File: src/rtl/pi_dpi_capture.sv
// Raspberry Pi DPI capture in the x6 pixel-clock domain: phase-aligned sampling,
// position tracking and line-length lock. Optional colour bars via DPI_TESTPATTERN_EN.
`timescale 1ns/1ps
module pi_dpi_capture #(
  parameter int DATA_W       = 18,
  parameter int SAMPLE_PHASE = 3,
  parameter int H_TOTAL      = 864,
  parameter int LOCK_LINES   = 4,
  parameter int X_W          = 10,
  parameter int Y_W          = 10
) (
  input  logic              pixelClockX6,
  input  logic              nReset,
  input  logic [2:0]        pixelClockPhase,
  input  logic [DATA_W-1:0] dpiData,
  input  logic              dpiHsync,
  input  logic              dpiVsync,
`ifdef DPI_TESTPATTERN_EN
  input  logic              testPatternSel,
`endif
  output logic [DATA_W-1:0] pixelData,
  output logic              pixelValid,
  output logic [X_W-1:0]    pixelX,
  output logic [Y_W-1:0]    lineY,
  output logic              lineStart,
  output logic              frameStart,
  output logic              syncLocked,
  output logic              lineLengthError
);

  typedef struct packed {
    logic [DATA_W-1:0] data;
    logic              hs;
    logic              vs;
  } dpiSample_t;

  typedef enum logic [1:0] {SEARCH, VERIFY, LOCKED} lockState_t;

  localparam logic [2:0]     SAMPLE_PH   = 3'(SAMPLE_PHASE);
  localparam logic [11:0]    LEN_TARGET  = 12'(H_TOTAL);
  localparam logic [11:0]    LEN_MAX     = '1;
  localparam logic [3:0]     GOOD_TARGET = 4'(LOCK_LINES);
  localparam logic [X_W-1:0] X_MAX       = '1;

  dpiSample_t  s1;
  logic        s1Valid;
  logic        prevHs, prevVs, vsPending;
  logic [11:0] lenCnt;
  logic [3:0]  goodCnt;
  lockState_t  state;

  logic              hsEdge, vsEdge, lenMatch, lostLock, nxtLocked;
  lockState_t        nxtState;
  logic [3:0]        nxtGood;
  logic [11:0]       nxtLen;
  logic [X_W-1:0]    nxtX;
  logic [Y_W-1:0]    nxtY;
  logic [DATA_W-1:0] capData;

`ifdef DPI_TESTPATTERN_EN
  localparam int CW = DATA_W / 3;
  logic [2:0] bar;
  // Bar index from the top three bits of the new X; each component fully on or off.
  always_comb begin
    bar     = nxtX[X_W-1 -: 3];
    capData = testPatternSel ? {{CW{~bar[2]}}, {CW{~bar[1]}}, {CW{~bar[0]}}} : s1.data;
  end
`else
  always_comb capData = s1.data;
`endif

  always_comb begin
    hsEdge    = s1.hs & ~prevHs;
    vsEdge    = s1.vs & ~prevVs;
    lenMatch  = (lenCnt == LEN_TARGET);
    nxtState  = state;
    nxtGood   = goodCnt;
    lostLock  = 1'b0;
    if (hsEdge) begin
      unique case (state)
        SEARCH: begin
          nxtState = VERIFY;
          nxtGood  = '0;
        end
        VERIFY: begin
          if (lenMatch) begin
            nxtGood = goodCnt + 4'd1;
            if (nxtGood == GOOD_TARGET) nxtState = LOCKED;
          end else begin
            nxtGood = '0;
          end
        end
        LOCKED: begin
          if (!lenMatch) begin
            nxtState = SEARCH;
            lostLock = 1'b1;
          end
        end
        default: nxtState = SEARCH;
      endcase
    end else if (lenCnt == LEN_MAX && state != SEARCH) begin
      // Sync has vanished: give up rather than wait forever for the next hsync.
      nxtState = SEARCH;
      nxtGood  = '0;
      lostLock = (state == LOCKED);
    end
    nxtLocked = (nxtState == LOCKED);

    if (hsEdge) begin
      nxtX   = '0;
      nxtY   = (vsEdge || vsPending) ? '0 : lineY + 1'b1;
      nxtLen = 12'd1;
    end else begin
      nxtX   = (pixelX == X_MAX) ? pixelX : pixelX + 1'b1;
      nxtY   = lineY;
      nxtLen = (lenCnt == LEN_MAX) ? lenCnt : lenCnt + 12'd1;
    end
  end

  always_ff @(posedge pixelClockX6 or negedge nReset) begin
    if (!nReset) begin
      s1              <= '0;
      s1Valid         <= 1'b0;
      prevHs          <= 1'b0;
      prevVs          <= 1'b0;
      vsPending       <= 1'b0;
      lenCnt          <= '0;
      goodCnt         <= '0;
      state           <= SEARCH;
      pixelData       <= '0;
      pixelValid      <= 1'b0;
      pixelX          <= '0;
      lineY           <= '0;
      lineStart       <= 1'b0;
      frameStart      <= 1'b0;
      syncLocked      <= 1'b0;
      lineLengthError <= 1'b0;
    end else begin
      // Phases 6/7 never match a legal SAMPLE_PHASE, so they never sample.
      s1Valid <= (pixelClockPhase == SAMPLE_PH);
      if (pixelClockPhase == SAMPLE_PH) s1 <= '{data: dpiData, hs: dpiHsync, vs: dpiVsync};

      pixelValid      <= 1'b0;
      lineStart       <= 1'b0;
      frameStart      <= 1'b0;
      lineLengthError <= 1'b0;

      if (s1Valid) begin
        prevHs          <= s1.hs;
        prevVs          <= s1.vs;
        vsPending       <= hsEdge ? 1'b0 : (vsPending | vsEdge);
        lenCnt          <= nxtLen;
        goodCnt         <= nxtGood;
        state           <= nxtState;
        pixelX          <= nxtX;
        lineY           <= nxtY;
        pixelData       <= capData;
        syncLocked      <= nxtLocked;
        pixelValid      <= nxtLocked;
        lineStart       <= nxtLocked & hsEdge;
        frameStart      <= nxtLocked & hsEdge & (nxtY == '0);
        lineLengthError <= lostLock;
      end
    end
  end

endmodule

File: config.mk
export PLATFORM = ihp-sg13g2
export DESIGN_NAME = pi_dpi_capture
export DESIGN_NICKNAME = d
export VERILOG_FILES = /design/src/rtl/pi_dpi_capture.sv
export SDC_FILE = /design/constraint.sdc
export NUM_CORES = 1
export LEC_CHECK = 0
export ABC_AREA = 0
export CAP_MARGIN = 20
export CORE_MARGIN = 20
export CORE_UTILIZATION = 35
export CTS_CLUSTER_DIAMETER = 60
export CTS_CLUSTER_SIZE = 7
export DETAILED_ROUTE_END_ITERATION = 8
export DONT_BUFFER_PORTS = 1
export GPL_ROUTABILITY_DRIVEN = 1
export GPL_TIMING_DRIVEN = 0
export SLEW_MARGIN = 10
export SYNTH_ARGS = -nofsm -noshare
export SYNTH_HDL_FRONTEND = slang
export SYNTH_SLANG_ARGS = --single-unit
File: constraint.sdc
create_clock -name pixelClockX6 -period 3.1 [get_ports pixelClockX6]
set_input_delay 0.31 -clock pixelClockX6 [delete_from_list [all_inputs] [get_ports pixelClockX6]]
set_output_delay 0.31 -clock pixelClockX6 [all_outputs]
set_load 0.02 [all_outputs]
## Word level (Yosys, flattened, before mapping)

Index checks and enable logic that the tools add are counted.

| storage, ports and cells | value |
|---|---|
| bits in registers | 85 |
| bits in latches | 0 |
| bits in writable memories | 0 |
| bits in read-only memories | 0 |
| input port bits | 25 |
| memories kept | 0 |

| operators by class | value |
|---|---|
| add/subtract/negate cells | 4 |
| $mul | 0 |
| div/mod/pow operators | 0 |
| order comparisons | 0 |
| equality and inequality tests | 11 |
| shift operators | 0 |
| multiplexer cells | 25 |
| bitwise operators | 7 |
| reductions and logical operators | 9 |

Operators by type and width:

| operator | count |
|---|---|
| $mux 10 | 4 |
| $mux 12 | 2 |
| $add 10x1->10 const B | 2 |
| $add 12x1->12 const B | 1 |
| $eq 12x10->1 const B | 1 |
| $eq 12x12->1 const B | 1 |
| $mux 4 | 3 |
| $eq 10x10->1 const B | 1 |
| $logic_not 10->1 | 1 |
| $mux 2 | 5 |
| $mux 1 | 9 |
| $pmux 4 s2 | 1 |
| $pmux 2 s3 | 1 |
| $add 4x1->4 const B | 1 |
| $and 1x1->1 | 4 |
| $eq 2x2->1 const B | 2 |
| $eq 4x3->1 const B | 1 |
| $ne 2x2->1 const B | 2 |
| $reduce_and 2->1 | 2 |
| $reduce_bool 2->1 | 2 |
| $eq 3x2->1 const B | 1 |
| $ne 3x1->1 const B | 1 |
| $reduce_and 3->1 | 1 |
| $eq 2x1->1 const B | 1 |
| other kinds (5) | 6 |

## Logic depth before layout (Yosys ltp)

Gate-level depths: netlist (run 1).

| depth | value |
|---|---|
| depth after elaboration | 10 |
| gate-level depth with buffers | 6 |
| mapped depth without buffers | 5 |

## Least setup slack after synthesis (run 1)

Ideal clock, no wire load.

| path | value |
|---|---|
| path kind | flip-flop to flip-flop |
| from | register pixelX[5] |
| to | register pixelX[0] |
| arrival | 1.088 ns |
| data required time | 2.978 ns |
| setup slack | 1.889 ns |
| cell stages (with the launch flop) | 5 |
| path buffers | 0 |
| cells stage by stage | dfrbpq_1 and3_2 nand4_1 o21ai_1 mux2_1 |

| between the ends | value |
|---|---|
| word-level cells in the longest chain between the ends | 3 |

Ends and longest elaborated chain:

| element | RTL line | RTL |
|---|---|---|
| start, declared | 23 | `output logic [X_W-1:0] pixelX,` |
| start signal, assigned | 155 | `pixelX <= nxtX;` |
| $eq 10x10->1 | 114 | `nxtX = (pixelX == X_MAX) ? pixelX : pixelX + 1'b1;` |
| $ne 2x2->1 (no line) | n/a |  |
| $reduce_and 2->1 (no line) | n/a |  |

No other way between the ends.
A chain may end at the register's enable or synchronous reset.

## Worst setup path in the final report (run 1)

| path | value |
|---|---|
| from | register prevHs |
| to | register lineY[1] |

| between the ends | value |
|---|---|
| word-level cells in the longest chain between the ends | 3 |

Ends and longest elaborated chain:

| element | RTL line | RTL |
|---|---|---|
| start, declared | 47 | `logic prevHs, prevVs, vsPending;` |
| start signal, assigned | 149 | `prevHs <= s1.hs;` |
| $not 1->1 | 73 | `hsEdge = s1.hs & ~prevHs;` |
| $and 1x1->1 | 73 |  |
| $mux 10 | 109 | `if (hsEdge) begin` |
| end signal, assigned | 156 | `lineY <= nxtY;` |
| end, declared | 24 | `output logic [Y_W-1:0] lineY,` |

No other way between the ends.

==> summary.txt, run 1 <==
Die
  – TAP cells: 0
  – Die width: around 180 um
  – Die area: 33,000 um^2
  – Rows: 36
  – Core area: 19,200 um^2
  – Top Ports: slightly below 70
  – Initial core utilization: 36.6%
  – Chip Height: 182 um

Yosys
  – Warnings, synthesis: 1
  – Seq/Total Area, Yosys: 59.3%
  – Mean post-synth cell area: approximately 20 um^2
  – Post-Synthesis Cells: 355
  – Yosys reg bits: 85
  – XOR/XNOR share of the synthesized area: less than 1%
  – Area share of and/or/nand/nor cells after synthesis: 17.9%
  – Netlist cell types: 34
  – Main combinational cell family by area after synthesis: simple AND/OR/NAND/NOR gates
  – Mux contribution to synthesized area: 10.6%
  – Post-synthesis compound-gate area fraction: 8.83%
  – Dominant synthesized flop cell: dfrbpq_1
  – Net Count, Synth: 380
  – Synth Cell Area: about 7000 um^2

GRT
  – Vias in the first global route: between 2,000 and 3,000
  – First-pass GRT wire length: roughly 20,000 um
  – Overflow after GRT: 0
  – GRT Util Overall: 5.36%
  – Largest net degree at the start of global routing: 86
  – Initial antenna violation count: 0

Worst setup path
  – Slowest cell on the critical path: buf_1
  – Reg-to-reg setup timing slack: 1.59 ns
  – Worst path required time: 3.27 ns
  – Crit path max fanout: 8
  – Crit path launch: prevHs
  – Crit path buf inv count: 4
  – Crit path max-delay family: buffers and inverters
  – R2r worst-path depth: 8
  – Worst R2R End: lineY[1]
  – Startpoint Class: flip-flop
  – Stages on worst setup path: 8
  – CP endpoint: lineY[1]
  – Worst path most repeated cell: buf_1
  – CP Capture Type: flip-flop
  – Worst path arrival time: 1.68 ns
  – R2r startpoint: prevHs
  – Slowest stage delay, CP: between 0.2 and 0.25 ns
  – Critical Path, Cell by Cell: nand2b_2 -> buf_1 -> buf_1 -> nor2_1 -> buf_2 -> buf_1 -> nand2_1 -> o21ai_1
  – Crit path kind: flip-flop to flip-flop

Placement
  – RD Place Congestion: 0.546
  – IO buf count: 0
  – Dpl hpwl: 9420 um

Power
  – Internal power: 2.67 mW
  – Net Sw Frac: 19.8%
  – Seq pwr share: 58.5%
  – Clk pwr share: between 30% and 40%
  – Logic pwr share: 7.5%
  – Switching pwr: 661 uW
  – Leakage: 758 nW
  – Power density over cell area: 420 nW/um^2
  – Worst IR Drop VDD: 4.12 mV

STA
  – Endpoints failing setup: 0
  – Setup TNS: 0 ns
  – Hold Slack: 0.120 ns
  – Slew @ Worst Pin: 0.333 ns
  – Slew headroom: 86.7%
  – Max-fanout violation count: 1
  – Max Slew Vio Count: 0
  – Clock skew after layout: 0.0101 ns
  – RSZ-0062 raised after global routing: false
  – Final Cycle Share: 48.8%
  – Period minus WS final: 1.51 ns
  – Max Clk Rate: roughly 660 MHz
  – Final Hold Viols: 0

Clock network
  – Skew-Pair Late Insertion Delay: approximately 0.3 ns
  – H-tree depth: 4
  – CTS sink cnt: 85
  – Clock Path Buffers: 2
  – CTS resizes: 0
  – Cts bufs inserted: 17
  – CTS tree: built
  – Clk slew on worst S/H paths: 0.03 ns
  – Hold_buf cts: 0
  – # Post-CTS Setup Buffers: 0
  – Root Driver: buf_8

Route
  – DRC errors left: 0
  – WL final: around 13,000 um
  – Total iterations of the first detailed-routing run: 5
  – Vias per std cell: 7.18
  – Detailed Route Iter0 Violations: 180
  – Drt wl/cell: 32.4 um
  – Vias: 2,836
  – Antenna viol nets, final: 0

Final layout
  – Most frequent cells in the layout: dfrbpq_1, mux2_1, nand2_1, o21ai_1
  – Fill cells: about 1,100
  – N_diodes: 0
  – Area grow syn2layout: 12.8%
  – Most common cell after layout, fill and taps aside: dfrbpq_1
  – Share of layout cells above drive strength 1: 6.33%
  – Final Util: 41.2%
  – Layout Nets: 411

Outcome
  – Failing checks: max-fanout violations
  – Run status: complete, but fails checks

Run
  – Max-Cap Viols: 0

Worst hold path
  – Hold WC Path Type: input pin to asynchronous set/reset pin
## power groups by stage
stage          sequential, mW  combinational, mW  clock (mW)
2_1_floorplan            1.91              0.202           0
3_3_place_gp             1.96              0.236           0
3_5_place_dp             1.96              0.254           0
4_1_cts                  1.95              0.253        1.15
5_1_grt                  1.97              0.282        1.19
6_report                 1.95              0.251        1.13
## per-layer routing
metal / GRT usage, % / vias to the layer above / wire length (um)
Metal3: 8.78 / 52 / 5830
Metal5: 0 / - / 22
Metal1: - / 1413 / -
Metal4: 0.0676 / 2 / 314
Metal2: 13.1 / 1369 / 6640
## worst reg2reg max path, delay by kind of cell (launching register included)
kind	cells	stage delay, ns
flip-flops	1	0.19
buffers and inverters	4	0.67
AO/OA/AOI/OAI	1	0.11
AND/OR/NAND/NOR	3	0.42
## worst min-delay path by stage
stage | startpoint | endpoint | slack [ns] | cells after the start
after global routing | nReset | capData[10] | 0.12 | 0
after floorplan | vsPending | vsPending | 0.26 | 2
after CTS | nReset | capData[8] | 0.13 | 0
after global placement | vsPending | vsPending | 0.27 | 2
final | nReset | capData[12] | 0.12 | 0
after detailed placement | vsPending | vsPending | 0.28 | 2
## sequential cells by signal (all words and copies together) (netlist names), 2 cells and up
| name | cells |
|---|---|
| goodCnt | 4 |
| lenCnt | 12 |
| s1 | 2 |
| pixelX | 10 |
| lineY | 10 |
| capData | 18 |
| state | 2 |
| pixelData | 18 |
## metrics by stage
step                      total power, mW  cells  worst slack, ns  cell area (um^2)
after floorplan                      2.11    355             1.89              7020
after global placement               2.19    355             1.74              7020
after detailed placement             2.21    367             1.57              7110
after CTS                            3.35    395             1.55              7920
after global routing                 3.44    395             1.41              7920
final                                3.33    395             1.59              7920
## cell type report
| cell class | instances | area (um^2) | area share (%) |
|---|---|---|---|
| Clock buffer | 17 | 749 | 9.46 |
| Buffer | 13 | 112 | 1.42 |
| Sequential cell | 85 | 4160 | 52.6 |
| Inverter | 15 | 81.6 | 1.03 |
| Timing Repair Buffer | 12 | 87.1 | 1.10 |
| Multi-Input combinational cell | 242 | 2660 | 33.6 |
| Clock inverter | 11 | 59.9 | 0.756 |
## cells in the mapped netlist, types with 2 or more instances
master | instances | share of area, %
a22oi_1 | 5 | 0.77
and4_1 | 3 | 0.62
buf_1 | 11 | 1.1
and2_1 | 5 | 0.65
or4_1 | 4 | 0.83
nor3_1 | 11 | 1.4
nand3b_1 | 6 | 1.1
a21oi_1 | 26 | 3.4
nor2_1 | 22 | 2.3
nand4_1 | 11 | 1.7
or3_1 | 2 | 0.36
or2_1 | 2 | 0.26
nor4_1 | 7 | 1.1
nand2b_1 | 5 | 0.65
and3_1 | 3 | 0.54
inv_1 | 15 | 1.2
o21ai_1 | 29 | 3.7
dfrbpq_1 | 85 | 59
mux2_1 | 41 | 11
nor2b_1 | 6 | 0.78
a21o_1 | 3 | 0.54
xnor2_1 | 2 | 0.41
nand2_1 | 29 | 3.0
nand3_1 | 12 | 1.6
## kinds of logic after synthesis
group           Yosys count
simple gates            133
flops                    85
compound gates           65
mux                      41
buf+inv                  28
xor+xnor                  3
No activity file was read; power rests on OpenSTA's default activity.
==> run 2: changes to the inputs <==
ABC_AREA = 1   (was 0)
clock period = 1.45 ns   (was 3.1 ns; I/O delays follow)
==> summary.txt, run 2 <==
Run
  – Max-Cap Viols: 0

STA
  – Endpoints failing setup: 0
  – Max-fanout violation count: 1
  – Max Clk Rate: 714 MHz
  – Max Slew Vio Count: 0
  – Clock skew after layout: 0.00130 ns
  – Hold Slack: -0.0362 ns
  – Final Cycle Share: 96.6%
  – Slew headroom: 90.8%
  – RSZ-0062 raised after global routing: true
  – Final Hold Viols: 53
  – Slew @ Worst Pin: 0.231 ns
  – Period minus WS final: approximately 1.4 ns
  – Setup TNS: 0 ns

Worst setup path
  – Crit path kind: flip-flop to flip-flop
  – Crit path buf inv count: 2
  – Worst path most repeated cell: nand2_2
  – Slowest stage delay, CP: 0.19 ns
  – Slowest cell on the critical path: dfrbpq_2
  – Crit path launch: lenCnt[0]
  – Worst path arrival time: 1.56 ns
  – Crit path max fanout: 8
  – Critical Path, Cell by Cell: nand2_2 -> inv_2 -> nand2_2 -> nor2_2 -> nand2_2 -> nor2_2 -> nand2_2 -> nor3_2 -> nand3_1 -> buf_1 -> nand2_2 -> nand2_2 -> o21ai_1
  – CP Capture Type: flip-flop
  – R2r startpoint: lenCnt[0]
  – Worst path required time: 1.61 ns
  – Startpoint Class: flip-flop
  – Crit path max-delay family: simple AND/OR/NAND/NOR gates

Die
  – Rows: 36
  – Chip Height: 182 um
  – Die area: 33,300 um^2
  – Die width: 182 um
  – Top Ports: slightly below 70
  – TAP cells: 0
  – Core area: 19,300 um^2
  – Initial core utilization: 36.7%

Yosys
  – Top-area cell type share of the netlist area: 58.7%
  – Area share of and/or/nand/nor cells after synthesis: between 15 and 20%
  – Netlist cell types: 29
  – Most frequent cell after synthesis: dfrbpq_1
  – Mux contribution to synthesized area: around a tenth
  – Synth Cell Area: 7100 um^2
  – Post-Synthesis Cells: 395
  – Net Count, Synth: 420
  – Cell taking the most area after synthesis: dfrbpq_1
  – XOR/XNOR share of the synthesized area: 1.02%
  – Yosys reg bits: 85
  – Commonest cells in the netlist: dfrbpq_1, nor2_1, inv_1, nand2_1, mux2_1
  – Warnings, synthesis: 1
  – Seq/Total Area, Yosys: 58.7%
  – Mean post-synth cell area: roughly 18 um^2
  – Main combinational cell family by area after synthesis: simple AND/OR/NAND/NOR gates
  – Post-synthesis compound-gate area fraction: 6.57%
  – Dominant synthesized flop cell: dfrbpq_1
  – Top post-synthesis cells by area: dfrbpq_1, mux2_1, nor2_1

Clock network
  – CTS tree: built
  – Clk slew on worst S/H paths: 0.03 ns
  – CTS sink cnt: 85
  – Root Driver: buf_8
  – Clock Path Buffers: 2
  – H-tree depth: 4
  – Skew-Pair Late Insertion Delay: 0.29 ns
  – Cts bufs inserted: 17

Route
  – Vias per std cell: 6.02
  – Metal4 routed WL: 284 um
  – DR WL Metal3: 5750 um
  – Vias: 2,994
  – WL Metal2: ~7200 um
  – Total iterations of the first detailed-routing run: 4
  – DRC errors left: 0
  – WL final: 13,300 um
  – Antenna viol nets, final: 0
  – Max layer used: Metal5
  – Drt wl/cell: 26.7 um
  – Detailed Route Iter0 Violations: 131

Final layout
  – Layout Nets: 513
  – Share of layout cells above drive strength 1: between 10% and 20%
  – Most frequent cells in the layout: dfrbpq_1, buf_1, inv_1
  – Design Area, Final: 8790 um^2
  – Area grow syn2layout: 23.9%
  – N_diodes: 0
  – Most common cell after layout, fill and taps aside: dfrbpq_1

Placement
  – Dpl hpwl: between 8000 and 9000 um
  – IO buf count: 0
  – RD Place Congestion: 0.556
  – Placed instance area: 7180 um^2

GRT
  – Overflow after GRT: 0
  – Largest net degree at the start of global routing: 56
  – First-pass GRT wire length: 19,900 um
  – Vias in the first global route: 2,926
  – Initial antenna violation count: 0
  – GRT Util Overall: 5.27%

Outcome
  – Failing checks: negative hold slack, max-fanout violations
  – Run status: complete, but fails checks

Power
  – Power density over cell area: 833 nW/um^2
  – Worst IR Drop VDD: 8.95 mV
  – Leakage: 723 nW

Worst hold path
  – Hold WC Path Type: input pin to asynchronous set/reset pin
==> run 2: cell types whose count changed in the layout (fill, tap and decap cells not counted), moves of 9 or more <==
cell,before,now
buf_1,23,58
inv_1,26,52
dlygate4sd3_1,0,22
nor2_1,22,39
nand2_2,1,14
nand3_1,12,23
nor2_2,0,11
nand2_1,29,38
o21ai_1,29,20
==> run 2: final timing paths <==
| check | endpoint | slack (ns) | cells past startpoint |
|---|---|---|---|
| hold / removal | prevHs | -0.04 | 0 |
| min in group pixelClockX6 | s1[0] | 0.19 | 3 |
| hold reg to reg | lenCnt[3] | 0.28 | 2 |
| setup reg to reg | goodCnt[3] | 0.05 | 13 |
| setup / recovery | goodCnt[3] | 0.05 | 13 |
| max in group asynchronous | lineY[4] | 0.40 | 4 |
==> run 2: area by class of cell <==
class	instances	area, um^2
Clock buffer	17	749
Timing Repair Buffer	74	798
Inverter	45	256
Clock inverter	11	59.9
Multi-Input combinational cell	254	2660
Buffer	11	98.0
Fill cell	1104	10500
Sequential cell	85	4170
==> run 2: power breakdown <==
group | switching [mW] | internal, mW | total [mW]
Combinational | 0.329 | 0.354 | 0.683
Sequential | 0.429 | 3.79 | 4.22
Clock | 0.748 | 1.67 | 2.42
Total | 1.51 | 5.82 | 7.32
==> run 2: kinds of logic (layout without fill, tap and decap cells) <==
group,count (synthesis),in the layout
mux,37,37
flops,85,85
simple gates,161,161
compound gates,51,51
buf+inv,56,158
xor+xnor,5,5
==> run 2: what timing repair did <==
| action | 4_1_cts | 5_1_grt |
|---|---|---|
| endpoints found under the hold margin | 46 | 0 |
| cloned | 0 | 0 |
| setup buffers | 8 | 30 |
| pin swaps | 6 | 21 |
| endpoints found under the setup margin | 22 | 32 |
| resized for setup | 11 | 24 |
| hold buffers | 22 | 0 |
==> run 2: through the flow <==
stage	utilization, %	power, mW	worst slack [ns]	cells
2_1_floorplan	-	4.60	0.175	395
3_3_place_gp	36.7	4.78	-0.0708	395
3_5_place_dp	37.1	4.83	-0.226	406
4_1_cts	43.6	7.35	-0.0000574	464
5_1_grt	45.5	7.59	-0.0672	497
6_report	45.5	7.32	0.0500	497
==> run 2: metal layers <==
metal	vias up	track usage [%]
Metal4	2	0.0269
Metal3	68	8.29
Metal2	1351	13.3
Metal1	1573	-
Metal5	-	0
==> run 3: changes to the inputs <==
CORE_UTILIZATION = 40   (was 35)
==> summary.txt, run 3 (same netlist as run 2, synthesis figures left out) <==
Final layout
  – Most frequent cells in the layout: dfrbpq_1, inv_1, buf_1
  – N_diodes: 0
  – Fill cells: 956
  – Layout Nets: 502
  – Reg area: 4170 um^2
  – Multi-input gate area: between 2000 and 3000 um^2
  – Fin cells: 486
  – Area grow syn2layout: 16.5%
  – Most common cell after layout, fill and taps aside: dfrbpq_1
  – Final Util: 48.4%
  – Share of layout cells above drive strength 1: 12.1%

Clock network
  – Clk slew on worst S/H paths: ~0.030 ns
  – Clock Path Buffers: 2
  – CTS tree: built
  – CTS sink cnt: 85
  – Skew-Pair Late Insertion Delay: 0.33 ns
  – Cts bufs inserted: 17
  – Hold_buf cts: 20
  – H-tree depth: 4
  – Root Driver: buf_4

Power
  – Net Sw Frac: 21.3%
  – Seq pwr share: 66.4%
  – Power density over cell area: about 770 nW/um^2
  – Switching pwr: 1.35 mW
  – Leakage: 605 nW
  – Logic pwr share: 10.4%
  – Worst IR Drop VDD: 7.04 mV
  – Clk pwr share: 23.1%
  – Internal power: 4.98 mW

Outcome
  – Failing checks: negative hold slack, max-fanout violations
  – Run status: complete, but fails checks

STA
  – Slew headroom: 90.2%
  – RSZ-0062 raised after global routing: true
  – Period minus WS final: around 1.4 ns
  – Final WS setup: 0.0275 ns
  – Final Cycle Share: 98.1%
  – Max-fanout violation count: 1
  – Max Slew Vio Count: 0
  – Endpoints failing setup: 0
  – Hold Slack: -0.0824 ns
  – Slew @ Worst Pin: 0.245 ns
  – Max Clk Rate: approximately 700 MHz
  – Clock skew after layout: 0.00325 ns
  – Final Hold Viols: 85

Route
  – Drt wl/cell: 26.4 um
  – Total iterations of the first detailed-routing run: 4
  – Vias: 2,951
  – DR WL Metal3: about 5600 um
  – Detailed Route Iter0 Violations: roughly 110
  – DRC errors left: 0
  – Metal4 routed WL: 287 um
  – WL Metal2: around 7000 um
  – Vias per std cell: 6.07
  – Antenna viol nets, final: 0
  – WL final: 12,800 um

Die
  – Rows: 34
  – Die width: 173 um
  – Core area: 17,100 um^2
  – TAP cells: 0
  – Chip Height: 173 um
  – Die area: between 20,000 and 30,000 um^2
  – Top Ports: between 60 and 70
  – Initial core utilization: between 40% and 50%

Run
  – Max-Cap Viols: 0

GRT
  – GRT Util Overall: under 10%
  – Vias in the first global route: just under 3,000
  – Largest net degree at the start of global routing: 86
  – Overflow after GRT: 0
  – Initial antenna violation count: 0
  – First-pass GRT wire length: 19,400 um

Worst setup path
  – CP Capture Type: flip-flop
  – Crit path max fanout: 6
  – Worst path required time: between 1.5 and 2 ns
  – R2r worst-path depth: 10
  – Reg-to-reg setup timing slack: 0.03 ns
  – Startpoint Class: flip-flop
  – R2r startpoint: lineY[0]
  – Worst path arrival time: 1.63 ns
  – Worst R2R End: lineY[8]
  – Crit path kind: flip-flop to flip-flop

Placement
  – RD Place Congestion: approximately 0.52
  – IO buf count: 0
  – Dpl hpwl: 8860 um
  – Placed insts: 406
  – Pre-CTS setup slack: -0.201 ns

Worst hold path
  – Hold WC Path Type: input pin to asynchronous set/reset pin
[run 3: cell types whose count changed in the layout (fill, tap and decap cells not counted), sizes merged]
cell	previous run	this run
dlygate4sd3	22	20
buf	80	71
[run 3: critical path, stage by stage (launching register included)]
cell      delay (ns)
dfrbpq_2        0.26
nand3_1         0.16
nor3_2          0.16
nand4_1         0.13
buf_2           0.12
nor2_2          0.09
buf_2           0.10
nand2_2         0.05
nand2b_1        0.05
nand3_1         0.09
a21oi_1         0.09
[run 3: how the worst max path moves through the flow]
stage,to,start,cells past startpoint,slack (ns)
floorplan,pixelX[7],pixelX[1],12,0.17
global placement,frameStart,s1Valid,9,-0.09
detailed placement,lenCnt[10],s1[1],11,-0.20
CTS,frameStart,s1[1],12,0.008
global route,lineY[9],lineY[0],9,-0.09
finish,lineY[8],lineY[0],10,0.03
[run 3: per-layer routing]
metal   up-vias  track usage, %  part of all wire [%]
Metal1     1546               -                     -
Metal2     1349            14.0                    54
Metal3       56            9.18                    44
Metal4        0               0                   2.2
Metal5        -               0                     0
[run 3: cell type report]
| type | instances | share of cell area, % |
|---|---|---|
| Sequential cell | 85 | 50.5 |
| Multi-Input combinational cell | 254 | 31.6 |
| Timing Repair Buffer | 63 | 8.18 |
| Clock buffer | 17 | 4.74 |
| Inverter | 45 | 3.07 |
| Buffer | 11 | 1.18 |
| Clock inverter | 11 | 0.724 |
[run 3: power groups by stage]
stage / registers (mW) / clock network [mW] / logic [mW]
after global routing: 4.27 / 1.58 / 0.738
after floorplan: 4.12 / 0 / 0.476
final: 4.21 / 1.46 / 0.659
after global placement: 4.23 / 0 / 0.542
after CTS: 4.23 / 1.50 / 0.627
after detailed placement: 4.24 / 0 / 0.580
[run 3: per-stage QoR]
stage | hold WS, ns | cell area (um^2) | TNS, ns | total power [mW]
floorplan | 0.242 | 7100 | 0 | 4.60
global placement | 0.266 | 7100 | -0.120 | 4.78
detailed placement | 0.264 | 7180 | -1.33 | 4.82
CTS | -0.0615 | 8050 | 0 | 6.36
global route | -0.0924 | 8270 | -0.293 | 6.59
finish | -0.0824 | 8270 | 0 | 6.33
[run 3: repair_timing]
action                                 in CTS  in global routing
resized for setup                          11                 13
setup buffers                               8                 24
pin swaps                                   5                 15
setup endpoints to repair                  18                 30
gates cloned                                0                  0
endpoints found under the hold margin     105                 85
